<file path="src/rtl/mem_1r1w_masked_fwd.sv">
// Byte-masked 1R1W RAM with write-first forwarding and a registered
// read pipeline of READ_LATENCY stages; lanes are merged at the last stage.
module mem_1r1w_masked_fwd #(
  parameter int DEPTH        = 32,
  parameter int WIDTH        = 64,
  parameter int MASK_GRAN    = 8,
  parameter int READ_LATENCY = 1,
  localparam int ADDR_W = (DEPTH <= 2) ? 1 : $clog2(DEPTH),
  localparam int MASK_W = WIDTH / MASK_GRAN
) (
  input  logic              clock,
  input  logic              reset_n,
  input  logic [ADDR_W-1:0] R0_addr,
  input  logic              R0_en,
  output logic [WIDTH-1:0]  R0_data,
  output logic              R0_valid,
  input  logic [ADDR_W-1:0] W0_addr,
  input  logic              W0_en,
  input  logic [WIDTH-1:0]  W0_data,
  input  logic [MASK_W-1:0] W0_mask
);

  if (WIDTH % MASK_GRAN != 0) begin : g_bad_gran
    $error("WIDTH must be a multiple of MASK_GRAN");
  end
  if (READ_LATENCY < 1 || READ_LATENCY > 4) begin : g_bad_lat
    $error("READ_LATENCY must be in 1..4");
  end
  if (DEPTH < 2) begin : g_bad_depth
    $error("DEPTH must be at least 2");
  end

  typedef struct packed {
    logic              hit;
    logic [MASK_W-1:0] mask;
    logic [WIDTH-1:0]  wdata;
    logic [WIDTH-1:0]  old;
  } rd_t;

  logic [WIDTH-1:0] mem_q [DEPTH];

  logic r_in;
  logic w_in;

  if (DEPTH == (1 << ADDR_W)) begin : g_pow2
    assign r_in = 1'b1;
    assign w_in = 1'b1;
  end else begin : g_npow2
    localparam logic [ADDR_W:0] LIM = DEPTH[ADDR_W:0];
    assign r_in = {1'b0, R0_addr} < LIM;
    assign w_in = {1'b0, W0_addr} < LIM;
  end

  rd_t iss;

  // Read-first snapshot; the write's effect is reapplied at the merge.
  always_comb begin
    iss       = '0;
    iss.old   = r_in ? mem_q[R0_addr] : '0;
    iss.hit   = W0_en && w_in && r_in
              && (R0_addr == W0_addr);
    iss.mask  = W0_mask;
    iss.wdata = W0_data;
  end

  always_ff @(posedge clock) begin
    if (W0_en && w_in) begin
      for (int i = 0; i < MASK_W; i++) begin
        if (W0_mask[i]) begin
          mem_q[W0_addr][i*MASK_GRAN +: MASK_GRAN]
            <= W0_data[i*MASK_GRAN +: MASK_GRAN];
        end
      end
    end
  end

  rd_t                    st_q [READ_LATENCY];
  logic [READ_LATENCY-1:0] vld_q;

  always_ff @(posedge clock or negedge reset_n) begin
    if (!reset_n) begin
      vld_q <= '0;
      for (int k = 0; k < READ_LATENCY; k++) begin
        st_q[k] <= '0;
      end
    end else begin
      vld_q[0] <= R0_en;
      if (R0_en) begin
        st_q[0] <= iss;
      end
      for (int k = 1; k < READ_LATENCY; k++) begin
        vld_q[k] <= vld_q[k-1];
        if (vld_q[k-1]) begin
          st_q[k] <= st_q[k-1];
        end
      end
    end
  end

  rd_t              last;
  logic [WIDTH-1:0] lane_m;

  assign last = st_q[READ_LATENCY-1];

  always_comb begin
    lane_m = '0;
    for (int i = 0; i < MASK_W; i++) begin
      lane_m[i*MASK_GRAN +: MASK_GRAN] = {MASK_GRAN{last.mask[i]}};
    end
  end

  assign R0_data  = last.hit
                  ? ((last.wdata & lane_m) | (last.old & ~lane_m))
                  : last.old;
  assign R0_valid = vld_q[READ_LATENCY-1];

endmodule

</file>
<file path="config.mk">
export PLATFORM = asap7
export DESIGN_NAME = mem_1r1w_masked_fwd
export DESIGN_NICKNAME = d
export VERILOG_FILES = /design/src/rtl/mem_1r1w_masked_fwd.sv
export SDC_FILE = /design/constraint.sdc
export NUM_CORES = 2
export LEC_CHECK = 0
export ABC_AREA = 1
export BUFFER_PORTS_ARGS = -buffer_cell BUFx2_ASAP7_75t_R
export CAP_MARGIN = 20
export CORE_ASPECT_RATIO = 0.5
export CORE_MARGIN = 1.2
export CORE_UTILIZATION = 50
export CORNER = BC
export CTS_BUF_LIST = BUFx2_ASAP7_75t_R BUFx4_ASAP7_75t_R BUFx8_ASAP7_75t_R
export DETAILED_ROUTE_END_ITERATION = 7
export PLACE_DENSITY = 0.74
export SETUP_SLACK_MARGIN = 15.0
export SKIP_LAST_GASP = 1
export SLEW_MARGIN = 5
export SYNTH_ARGS = -nofsm -noshare
export SYNTH_HDL_FRONTEND = slang
export SYNTH_SLANG_ARGS = --single-unit
</file>
<file path="constraint.sdc">
# times in ps, capacitances in fF
create_clock -name clock -period 270 [get_ports clock]
set_clock_uncertainty 15 [all_clocks]
set_input_delay 54 -clock clock [delete_from_list [all_inputs] [get_ports clock]]
set_output_delay 54 -clock clock [all_outputs]
set_load 1 [all_outputs]
</file>
<file path="asap7_excerpts/config.mk">
# Excerpt of asap7/config.mk
# A value set with ?= is a default, which the design's own settings replace.
export DONT_USE_CELLS          = *x1p*_ASAP7* *xp*_ASAP7*
export DONT_USE_CELLS          += SDF* ICG*
export IO_PLACER_H             ?= M4
export IO_PLACER_V             ?= M5
export PLACE_DENSITY ?= 0.60
export MIN_ROUTING_LAYER       ?= M2
export MIN_CLK_ROUTING_LAYER   ?= M4
export MAX_ROUTING_LAYER       ?= M7
</file>
<file path="asap7_excerpts/tech.lef">
# Excerpt of asap7/lef/asap7_tech_1x_201209.lef
LAYER M1
  TYPE ROUTING ;
  DIRECTION VERTICAL ;
  PITCH 0.036 ;
  WIDTH 0.018 ;
END M1
LAYER M2
  TYPE ROUTING ;
  DIRECTION HORIZONTAL ;
  WIDTH 0.018 ;
  PITCH 0.045 0.036 ;
END M2
LAYER M3
  TYPE ROUTING ;
  DIRECTION VERTICAL ;
  PITCH 0.036 ;
  WIDTH 0.018 ;
END M3
LAYER M4
  TYPE ROUTING ;
  DIRECTION HORIZONTAL ;
  PITCH 0.048 ;
  WIDTH 0.024 ;
END M4
LAYER M5
  TYPE ROUTING ;
  DIRECTION VERTICAL ;
  PITCH 0.048 ;
  WIDTH 0.024 ;
END M5
LAYER M6
  TYPE ROUTING ;
  DIRECTION HORIZONTAL ;
  PITCH 0.064 ;
  WIDTH 0.032 ;
END M6
LAYER M7
  TYPE ROUTING ;
  DIRECTION VERTICAL ;
  PITCH 0.064 ;
  WIDTH 0.032 ;
  TYPE ROUTING ;
  DIRECTION VERTICAL ;
END M7
# Excerpt of asap7/lef/asap7sc7p5t_28_R_1x_220121a.lef
SITE asap7sc7p5t
  CLASS CORE ;
  SIZE 0.054 BY 0.270 ;
END asap7sc7p5t
</file>
<file path="asap7_excerpts/setRC.tcl">
# Excerpt of asap7/setRC.tcl
# Resistance in kohm and capacitance in fF, per um of wire. Final timing uses extracted values instead.
set_layer_rc -layer M2 -resistance 4.62311E-02 -capacitance 1.84542E-01
set_layer_rc -layer M3 -resistance 3.63251E-02 -capacitance 1.53955E-01
set_layer_rc -layer M4 -resistance 2.03083E-02 -capacitance 1.89434E-01
set_layer_rc -layer M5 -resistance 1.93005E-02 -capacitance 1.71593E-01
set_layer_rc -layer M6 -resistance 1.18619E-02 -capacitance 1.76146E-01
set_layer_rc -layer M7 -resistance 1.25311E-02 -capacitance 1.47030E-01
set_wire_rc -signal -resistance 3.23151E-02 -capacitance 1.73323E-01
set_wire_rc -clock -resistance 5.13971E-02 -capacitance 1.44549E-01
</file>
<file path="asap7_excerpts/cells.lib">
/* An excerpt, not the whole library; the values are those that the flow read. Cells: for some kinds
   of gate, the type with the most total area after synthesis. It also covers part of the worst
   setup path after synthesis. Delay tables are given for some arcs of that path. Units and nominal
   conditions, the same in each file, are given once. Other cells, attributes and tables are
   omitted. */
/* asap7/lib/NLDM/asap7sc7p5t_AO_RVT_FF_nldm_211120.lib.gz */
library (asap7sc7p5t_AO_RVT_FF_nldm_211120) {
  delay_model : table_lookup;
  capacitive_load_unit (1,ff);
  leakage_power_unit : "1pW";
  time_unit : "1ps";
  voltage_unit : "1V";
  input_threshold_pct_fall : 50;
  input_threshold_pct_rise : 50;
  nom_temperature : 0;
  nom_voltage : 0.77;
  output_threshold_pct_fall : 50;
  output_threshold_pct_rise : 50;
  slew_lower_threshold_pct_fall : 10;
  slew_lower_threshold_pct_rise : 10;
  slew_upper_threshold_pct_fall : 90;
  slew_upper_threshold_pct_rise : 90;
  operating_conditions (PVT_0P77V_0C) {
    process : 1;
    temperature : 0;
    voltage : 0.77;
  }
  cell (AO21x1_ASAP7_75t_R) {
    area : 0.08748;
    leakage_power () {
      value : 82.0151;
    }
    pin (Y) {
      direction : output;
      function : "(A1 * A2) + (B)";
    }
    pin (A1) {
      direction : input;
      capacitance : 0.620008;
    }
    pin (A2) {
      direction : input;
      capacitance : 0.634173;
    }
    pin (B) {
      direction : input;
      capacitance : 0.634463;
    }
  }
}
/* asap7/lib/NLDM/asap7sc7p5t_INVBUF_RVT_FF_nldm_220122.lib.gz */
library (asap7sc7p5t_INVBUF_RVT_FF_nldm_211120) {
  lu_table_template (delay_template_7x7_x1) {
    variable_1 : input_net_transition;
    variable_2 : total_output_net_capacitance;
  }
  cell (BUFx3_ASAP7_75t_R) {
    area : 0.08748;
    pin (Y) {
      direction : output;
      function : "A";
      timing () {
        related_pin : "A";
        timing_sense : positive_unate;
        timing_type : combinational;
        cell_fall (delay_template_7x7_x1) {
          index_1 ("5, 10, 20, 40, 80, 160, 320");
          index_2 ("1.44, 2.88, 5.76, 11.52, 23.04, 46.08, 92.16");
          values ( \
            "12.1753, 13.7857, 16.5021, 21.2998, 30.376, 48.2728, 83.9723", \
            "13.7892, 15.4008, 18.1104, 22.91, 31.9999, 49.9048, 85.5989", \
            "16.8735, 18.4813, 21.196, 26.0084, 35.091, 52.977, 88.6855", \
            "21.4569, 23.1935, 26.0286, 30.9357, 40.0614, 57.9568, 93.6266", \
            "27.9178, 29.7985, 32.795, 37.8172, 47.0131, 64.9496, 100.498", \
            "36.7644, 38.8452, 42.1467, 47.4446, 56.6964, 74.5096, 110.114", \
            "49.6091, 51.953, 55.6697, 61.3955, 71.0156, 88.8578, 124.479" \
          );
        }
      }
    }
    pin (A) {
      direction : input;
      capacitance : 0.693513;
    }
  }
}
/* asap7/lib/NLDM/asap7sc7p5t_OA_RVT_FF_nldm_211120.lib.gz */
library (asap7sc7p5t_OA_RVT_FF_nldm_211120) {
  cell (OA21x2_ASAP7_75t_R) {
    area : 0.10206;
    leakage_power () {
      value : 118.393;
    }
    pin (Y) {
      direction : output;
      function : "(A1 * B) + (A2 * B)";
    }
    pin (A1) {
      direction : input;
      capacitance : 0.618357;
    }
    pin (A2) {
      direction : input;
      capacitance : 0.64849;
    }
    pin (B) {
      direction : input;
      capacitance : 0.636321;
    }
  }
}
/* asap7/lib/NLDM/asap7sc7p5t_SIMPLE_RVT_FF_nldm_211120.lib.gz */
library (asap7sc7p5t_SIMPLE_RVT_FF_nldm_250407) {
  lu_table_template (delay_template_7x7) {
    variable_1 : input_net_transition;
    variable_2 : total_output_net_capacitance;
  }
  cell (NAND2x1_ASAP7_75t_R) {
    area : 0.08748;
    cell_leakage_power : 73.0228;
    leakage_power () {
      value : 73.0228;
    }
    pin (Y) {
      direction : output;
      function : "(!A) + (!B)";
      timing () {
        related_pin : "B";
        timing_sense : negative_unate;
        timing_type : combinational;
        cell_rise (delay_template_7x7) {
          index_1 ("5, 10, 20, 40, 80, 160, 320");
          index_2 ("0.72, 1.44, 2.88, 5.76, 11.52, 23.04, 46.08");
          values ( \
            "6.22961, 8.31209, 12.2772, 19.9626, 35.14, 65.3641, 125.764", \
            "7.80387, 9.91639, 13.8902, 21.6295, 36.8554, 67.1283, 127.512", \
            "10.0462, 12.84, 17.2648, 25.0184, 40.2995, 70.6058, 131.058", \
            "13.3297, 16.99, 22.7989, 31.8865, 47.2529, 77.6117, 138.115", \
            "18.2496, 23.0692, 30.6842, 42.7136, 61.0688, 91.7357, 152.261", \
            "25.8527, 32.0535, 42.1948, 58.0262, 82.2779, 119.461, 180.477", \
            "38.1517, 46.3585, 59.5284, 80.5217, 112.785, 161.697, 236.168" \
          );
        }
      }
    }
    pin (A) {
      direction : input;
      capacitance : 1.07898;
    }
    pin (B) {
      direction : input;
      capacitance : 1.08055;
    }
  }
  cell (NOR2x1_ASAP7_75t_R) {
    area : 0.08748;
    cell_leakage_power : 45.8729;
    leakage_power () {
      value : 45.8729;
    }
    pin (Y) {
      direction : output;
      function : "(!A * !B)";
    }
    pin (A) {
      direction : input;
      capacitance : 1.08944;
    }
    pin (B) {
      direction : input;
      capacitance : 1.10419;
    }
  }
}
/* asap7/lib/NLDM/asap7sc7p5t_SEQ_RVT_FF_nldm_220123.lib */
library (asap7sc7p5t_SEQ_RVT_FF_nldm_220123) {
  cell (DFFHQNx1_ASAP7_75t_R) {
    area : 0.2916;
    leakage_power () {
      value : 150.698;
    }
    pin (QN) {
      direction : output;
      function : "IQN";
    }
    pin (CLK) {
      direction : input;
      capacitance : 0.52201;
    }
    pin (D) {
      direction : input;
      capacitance : 0.62135;
    }
    ff (IQN,IQNN) {
      clocked_on : "CLK";
      next_state : "!D";
    }
  }
}
</file>
**Word level (Yosys, flattened, before mapping)**

Memory sizes are Yosys's and may differ from the RTL's. A register that Yosys moved wholly into a read port is not among the register bits.
Index checks and enable logic that the tools add are counted.

- Eq/ne operators: 1
- Muxes and demuxes: 25
- Bitwise gates (word level): 4
- Reduce and logical (&&, ||, !) cells: 2

Operators by type and width:

| kind | number |
|---|---|
| 64-bit AND | 2 |
| 64-bit two-way mux | 1 |
| 64-bit inverter | 1 |
| 64-bit bitwise OR | 1 |
| 1-bit two-way mux | 24 |
| 5-bit equality test | 1 |
| 1-bit logical AND | 1 |
| 1-bit zero test | 1 |

- Register bits after elaboration: 74
- Bits in writable memories: 2,048
- Output and inout port bits: 65
- Memories: 1

Memories:

| name | words | bits a word | read ports | clocked after memory_dff | write ports | RTL line | text |
|---|---|---|---|---|---|---|---|
| mem_q | 32 | 64 | 1 | 1 | 1 | 40 | `logic [WIDTH-1:0] mem_q [DEPTH];` |

**Depth between registers and ports, before layout**

- Depth in word-level cells: 4
- Gate-level depth with buffers: 12

**Worst setup path after synthesis**

Ideal clock, no wire load.

- Path type: input -> register
- Start point: input port W0_addr[1]
- End point: memory mem_q[28][2]
- Setup time: 15.1 ps
- Arrival time: 198.4 ps
- Data required time: 239.9 ps
- Slack: 41.5 ps
- Cell stages on the path: 9
- Cell sequence: BUFx6f INVx4 BUFx3 AND3x1 BUFx6f NAND2x2 BUFx3 NAND2x1 OA21x2

RTL lines:

| what | RTL line | text |
|---|---|---|
| start, declared | 17 | `input logic [ADDR_W-1:0] W0_addr,` |
| end, declared | 40 |  |

No word-level cell before the write port.

**Worst setup path in the final report**

- Start point: register st_q (netlist bit last[136])
- End point: output port R0_data[52]

- Cells in the longest elaborated chain, start to end: 1

Ends and longest elaborated chain:

| what | RTL line | text |
|---|---|---|
| start, declared | 77 | `rd_t st_q [READ_LATENCY];` |
| start signal, assigned by index | 94 | `st_q[k] <= st_q[k-1];` |
| 64-bit two-way mux | 113 | `? ((last.wdata & lane_m) \| (last.old & ~lane_m))` |
| end, declared | 15 | `output logic [WIDTH-1:0] R0_data,` |

Every way passes these cells.

**Use of the excerpt's cells after synthesis**

Instances and area:

| library cell | number | total area (sq um) |
|---|---|---|
| DFFHQNx1 | 2,048 | 597.197 |
| OA21x2 | 1,866 | 190.444 |
| NAND2x1 | 1,811 | 158.426 |
| AO21x1 | 1,463 | 127.983 |
| NOR2x1 | 1,268 | 110.925 |
| BUFx3 | 174 | 15.222 |
| types not in the excerpt (28) | 3,727 | 384.708 |
| total | 12,357 | 1,584.904 |

**Cell delays on the worst setup path before layout**

Ideal clock, no wire load.

- Path type: input -> register
- Arrival at the input port: 54.0 ps

Arcs:

| library cell | pins | edges | input slew (ps) | fanout | load (fF) | arc delay (ps) |
|---|---|---|---|---|---|---|
| BUFx6f | A to Y | fall to fall | 0.0 | 9 | 7.72 | 12.5 |
| INVx4 | A to Y | fall to rise | 9.9 | 7 | 4.57 | 7.7 |
| BUFx3 | A to Y | rise to rise | 9.5 | 10 | 6.45 | 18.2 |
| AND3x1 | C to Y | rise to rise | 16.0 | 1 | 1.33 | 20.7 |
| BUFx6f | A to Y | rise to rise | 12.8 | 8 | 17.74 | 21.0 |
| NAND2x2 | B to Y | rise to fall | 21.3 | 7 | 7.31 | 15.9 |
| BUFx3 | A to Y | fall to fall | 24.2 | 10 | 7.26 | 23.5 |
| NAND2x1 | B to Y | fall to rise | 15.5 | 1 | 0.64 | 8.8 |
| OA21x2 | B to Y | rise to rise | 12.7 | 1 | 0.62 | 16.2 |

- Arrival time: 198.4 ps
- Data required time: 239.9 ps
- Slack: 41.5 ps

==> results.toml <==
[timing]
maxSlewHeadroom = 0.498
fmax_mhz = 2930
layout_setup_ws_ps = -71.5
slew_violations = 0
rsz0062_at_grt = "true"
finalHoldViolCount = 0
period_share = 1.26
worst_slew_pin_slew_ps = 161
setup_viol_count_final = 64
fin_crit_ps = 342

[final_layout]
areaGrowthSynthToFinish_pct = 6.89
layout.nets = 13000
post-route-util = 0.540
antennaDiodeCount = 0
stdcell_count = 13600
drive_gt1_frac = 0.287
n_fill_cell = 15500

[yosys]
seq_area_frac_synth = 0.410
synth-seq-cells = 2186
yosysMostFrequentCell = "DFFHQNx1"
yosysUniqueCellTypes = 34
synth-main-ff-cell = "DFFHQNx1"
synth_cells = 12400
synth_top_area_frac = 0.377
syn_area_mm2 = 0.00158
synthArstFlopShare = 0.0631
yosys_warnings = 1
synth_top_area_cell = "DFFHQNx1"
synthTopCellsByArea = "DFFHQNx1 38%, OA21x2 12%, NAND2x1 10%, AO21x1 8.1%, NOR2x1 7.0%"
syn_avg_cell_area_um2 = 0.128
synth_common_cells = "2048 x DFFHQNx1, 1866 x OA21x2, 1811 x NAND2x1"

[routing]
dr_wl_m3_um = 18600
ant_nets = 0
via_per_inst = 8.15
wl_m4_um = 4960
vias = 111000
wire_per_inst_um = 2.85
wl_m2_um = 14500
route.detailed.drc = 0
dr.pass1.iters = 5
totalWireLength_um = 38800
drt_iter0_markers = 1956

[setup_path]
cp-start-kind = "register"
arrival_ps = 273
cp.required_ps = 201
criticalPathCategory = "reg2out"
cp_slowest_stage_delay_ps = 50
crit_chain = "BUFx6f -> OR2x6 -> BUFx3 -> NOR2x1 -> AO21x1 -> BUFx2"
crit_fanout = 15
critPathBufInv = 3
end_kind = "primary output"
cp_top_family = "buffers and inverters"
reg2reg_slack_ps = 74
critical-path-slowest-cell = "DFFASRHQNx1"

[clock_tree]
clockRootBuffer = "BUFx8"
clockBufferDepth = 4
cts_buffers = 229
cts_sinks = 2186
clock_latency_ps = 101
cts_tree = "done"
clk_transition_reported_paths_ps = 16
cts_max_level = 4

[global_routing]
grt-ovfl-total = 0
track_usage = 0.131
grt_pass1_wl_um = 57000
grt_pass1_vias = 95400
grt_start_max_net_pins = 49

[power_and_ir_drop]
ir_drop_v = 0.00593
comb_power_share = 0.200
power_w = 0.0318
total_leakage_power_nw = 1040
clockPowerShare = 0.305
sw_frac_of_total = 0.271
internal-power_w = 0.0232
seq_power_share = 0.495
switching_power_w = 0.00861
p_per_area_mw_per_mm2 = 18800

[floorplan]
die-area_mm2 = 0.00346
die_w_um = 82.0
core_mm2 = 0.00314
fp-row-count = 146
die_h_um = 42.2
start_util = 0.505
ioPinCount = 151

[placed_design]
gp_congestion = 0.583
numPortBuffers = 150
placedCellCount = 12900
place_hpwl_um = 25700

[hold_path]
hold_class = "in2reg"

[run]
cap_violations = 0

[run_status]
status = "finished, violations left"
violations = "setup timing"
## worst reg2reg max path, stage by stage, from the launching register on
cell and delay [ps]:
DFFHQNx1 43, AOI21x1 13, OAI21x1 11, NAND2x1 11
OAI21x1 8, BUFx2 16, OAI21x1 8, BUFx2 16
OAI21x1 7, BUFx2 15, OAI21x1 8, BUFx2 15
## power groups by stage
| stage | clock network [W] | registers (W) | logic, W |
|---|---|---|---|
| 6_report | 0.00969 | 0.0157 | 0.00635 |
| 5_1_grt | 0.0101 | 0.0158 | 0.00661 |
| 4_1_cts | 0.00965 | 0.0157 | 0.00632 |
| 3_5_place_dp | 0 | 0.0161 | 0.00615 |
| 3_3_place_gp | 0 | 0.0161 | 0.00610 |
| 2_1_floorplan | 0 | 0.0160 | 0.00540 |
## worst paths after layout
check,startpoint,endpoint,cells past startpoint
min in group asynchronous,reset_n,last[48]$_DFFE_PN0P_,6
worst max register to register,mem_q[10][61]$_DFFE_PP_,last[61]$_DFFE_PN0P_,11
worst min register to register,mem_q[3][22]$_DFFE_PP_,mem_q[3][22]$_DFFE_PP_,2
max in group asynchronous,reset_n,last[4]$_DFFE_PN0P_,7
worst min-delay path,R0_addr[4],last[56]$_DFFE_PN0P_,6
worst max-delay path,last[136]$_DFFE_PN0P_,R0_data[52],6
## cell type report
type	count	area, µm²	area share
clock buffer	381	57.0	0.0337
tap	514	15.0	0.00885
tie	138	6.04	0.00356
sequential	2186	650	0.383
clock inverter	24	1.57	0.000929
inverter	1014	44.9	0.0265
timing repair buffer	1177	116	0.0687
multi-input combinational	8172	804	0.474
## metrics by stage
stage	cell area [µm²]	setup slack, ps	hold slack, ps	setup TNS, ps
after CTS	1690	-84.5	0.0904	-4718
after floorplan	1590	41.5	22.1	0
after global routing	1690	-84.3	9.02	-4755
after detailed placement	1610	-14.1	29.1	-916
final	1690	-71.5	18.6	-3878
after global placement	1610	-12.7	29.1	-803
## layout by cell type (no fill, tap or decap), types with 5 or more instances in the layout
| master | n |
|---|---|
| OR2x2 | 7 |
| AOI21x1 | 754 |
| AO21x1 | 1460 |
| NAND2x2 | 249 |
| INVx4 | 5 |
| TIEHIx1 | 138 |
| OA21x2 | 1866 |
| BUFx2 | 530 |
| AND3x1 | 76 |
| BUFx6f | 327 |
| AND2x2 | 9 |
| INVx2 | 16 |
| INVx3 | 10 |
| BUFx3 | 404 |
| DFFASRHQNx1 | 138 |
| BUFx8 | 288 |
| AND2x4 | 8 |
| OAI21x1 | 581 |
| AOI221x1 | 19 |
| INVx1 | 1004 |
| BUFx4 | 6 |
| NOR2x1 | 1257 |
| DFFHQNx1 | 2048 |
| AOI211x1 | 41 |
| NOR3x1 | 5 |
| OR2x6 | 5 |
| NAND2x1 | 1810 |
| NOR2x2 | 11 |
## metal layers
layer | global-route usage | vias up | share of wire
M1 | - | 41100 | -
M2 | 0.326 | 62100 | 0.37
M3 | 0.263 | 6986 | 0.48
M4 | 0.0298 | 636 | 0.13
M5 | 0.0164 | 10 | 0.019
M6 | 0 | 0 | 0.00018
M7 | 0 | - | 0
## flip-flops by register name, indices dropped and copies added, names as in the netlist
| signal | count |
|---|---|
| R0_valid | 1 |
| mem_q | 2048 |
| last | 129 |
| lane_m | 8 |
## cells by family (layout without fill, tap and decap cells)
kind of cell | Yosys count | in the layout | synth area share
other cells | 1 | 138 | 0.0000276
buf+inv | 2001 | 2596 | 0.0839
xor+xnor | 1 | 1 | 0.000101
simple gates | 3437 | 3440 | 0.199
flops | 2186 | 2186 | 0.410
compound gates | 4731 | 4731 | 0.307
## what timing repair did
item	4_1_cts	5_1_grt
cloned	3	0
setup buffers	1	4
resized for setup	45	22
pin swaps	6	4
hold buffers	327	0
endpoints found under the hold margin	2049	0
endpoints found under the setup margin	64	64
No activity file was read; power rests on OpenSTA's default activity.
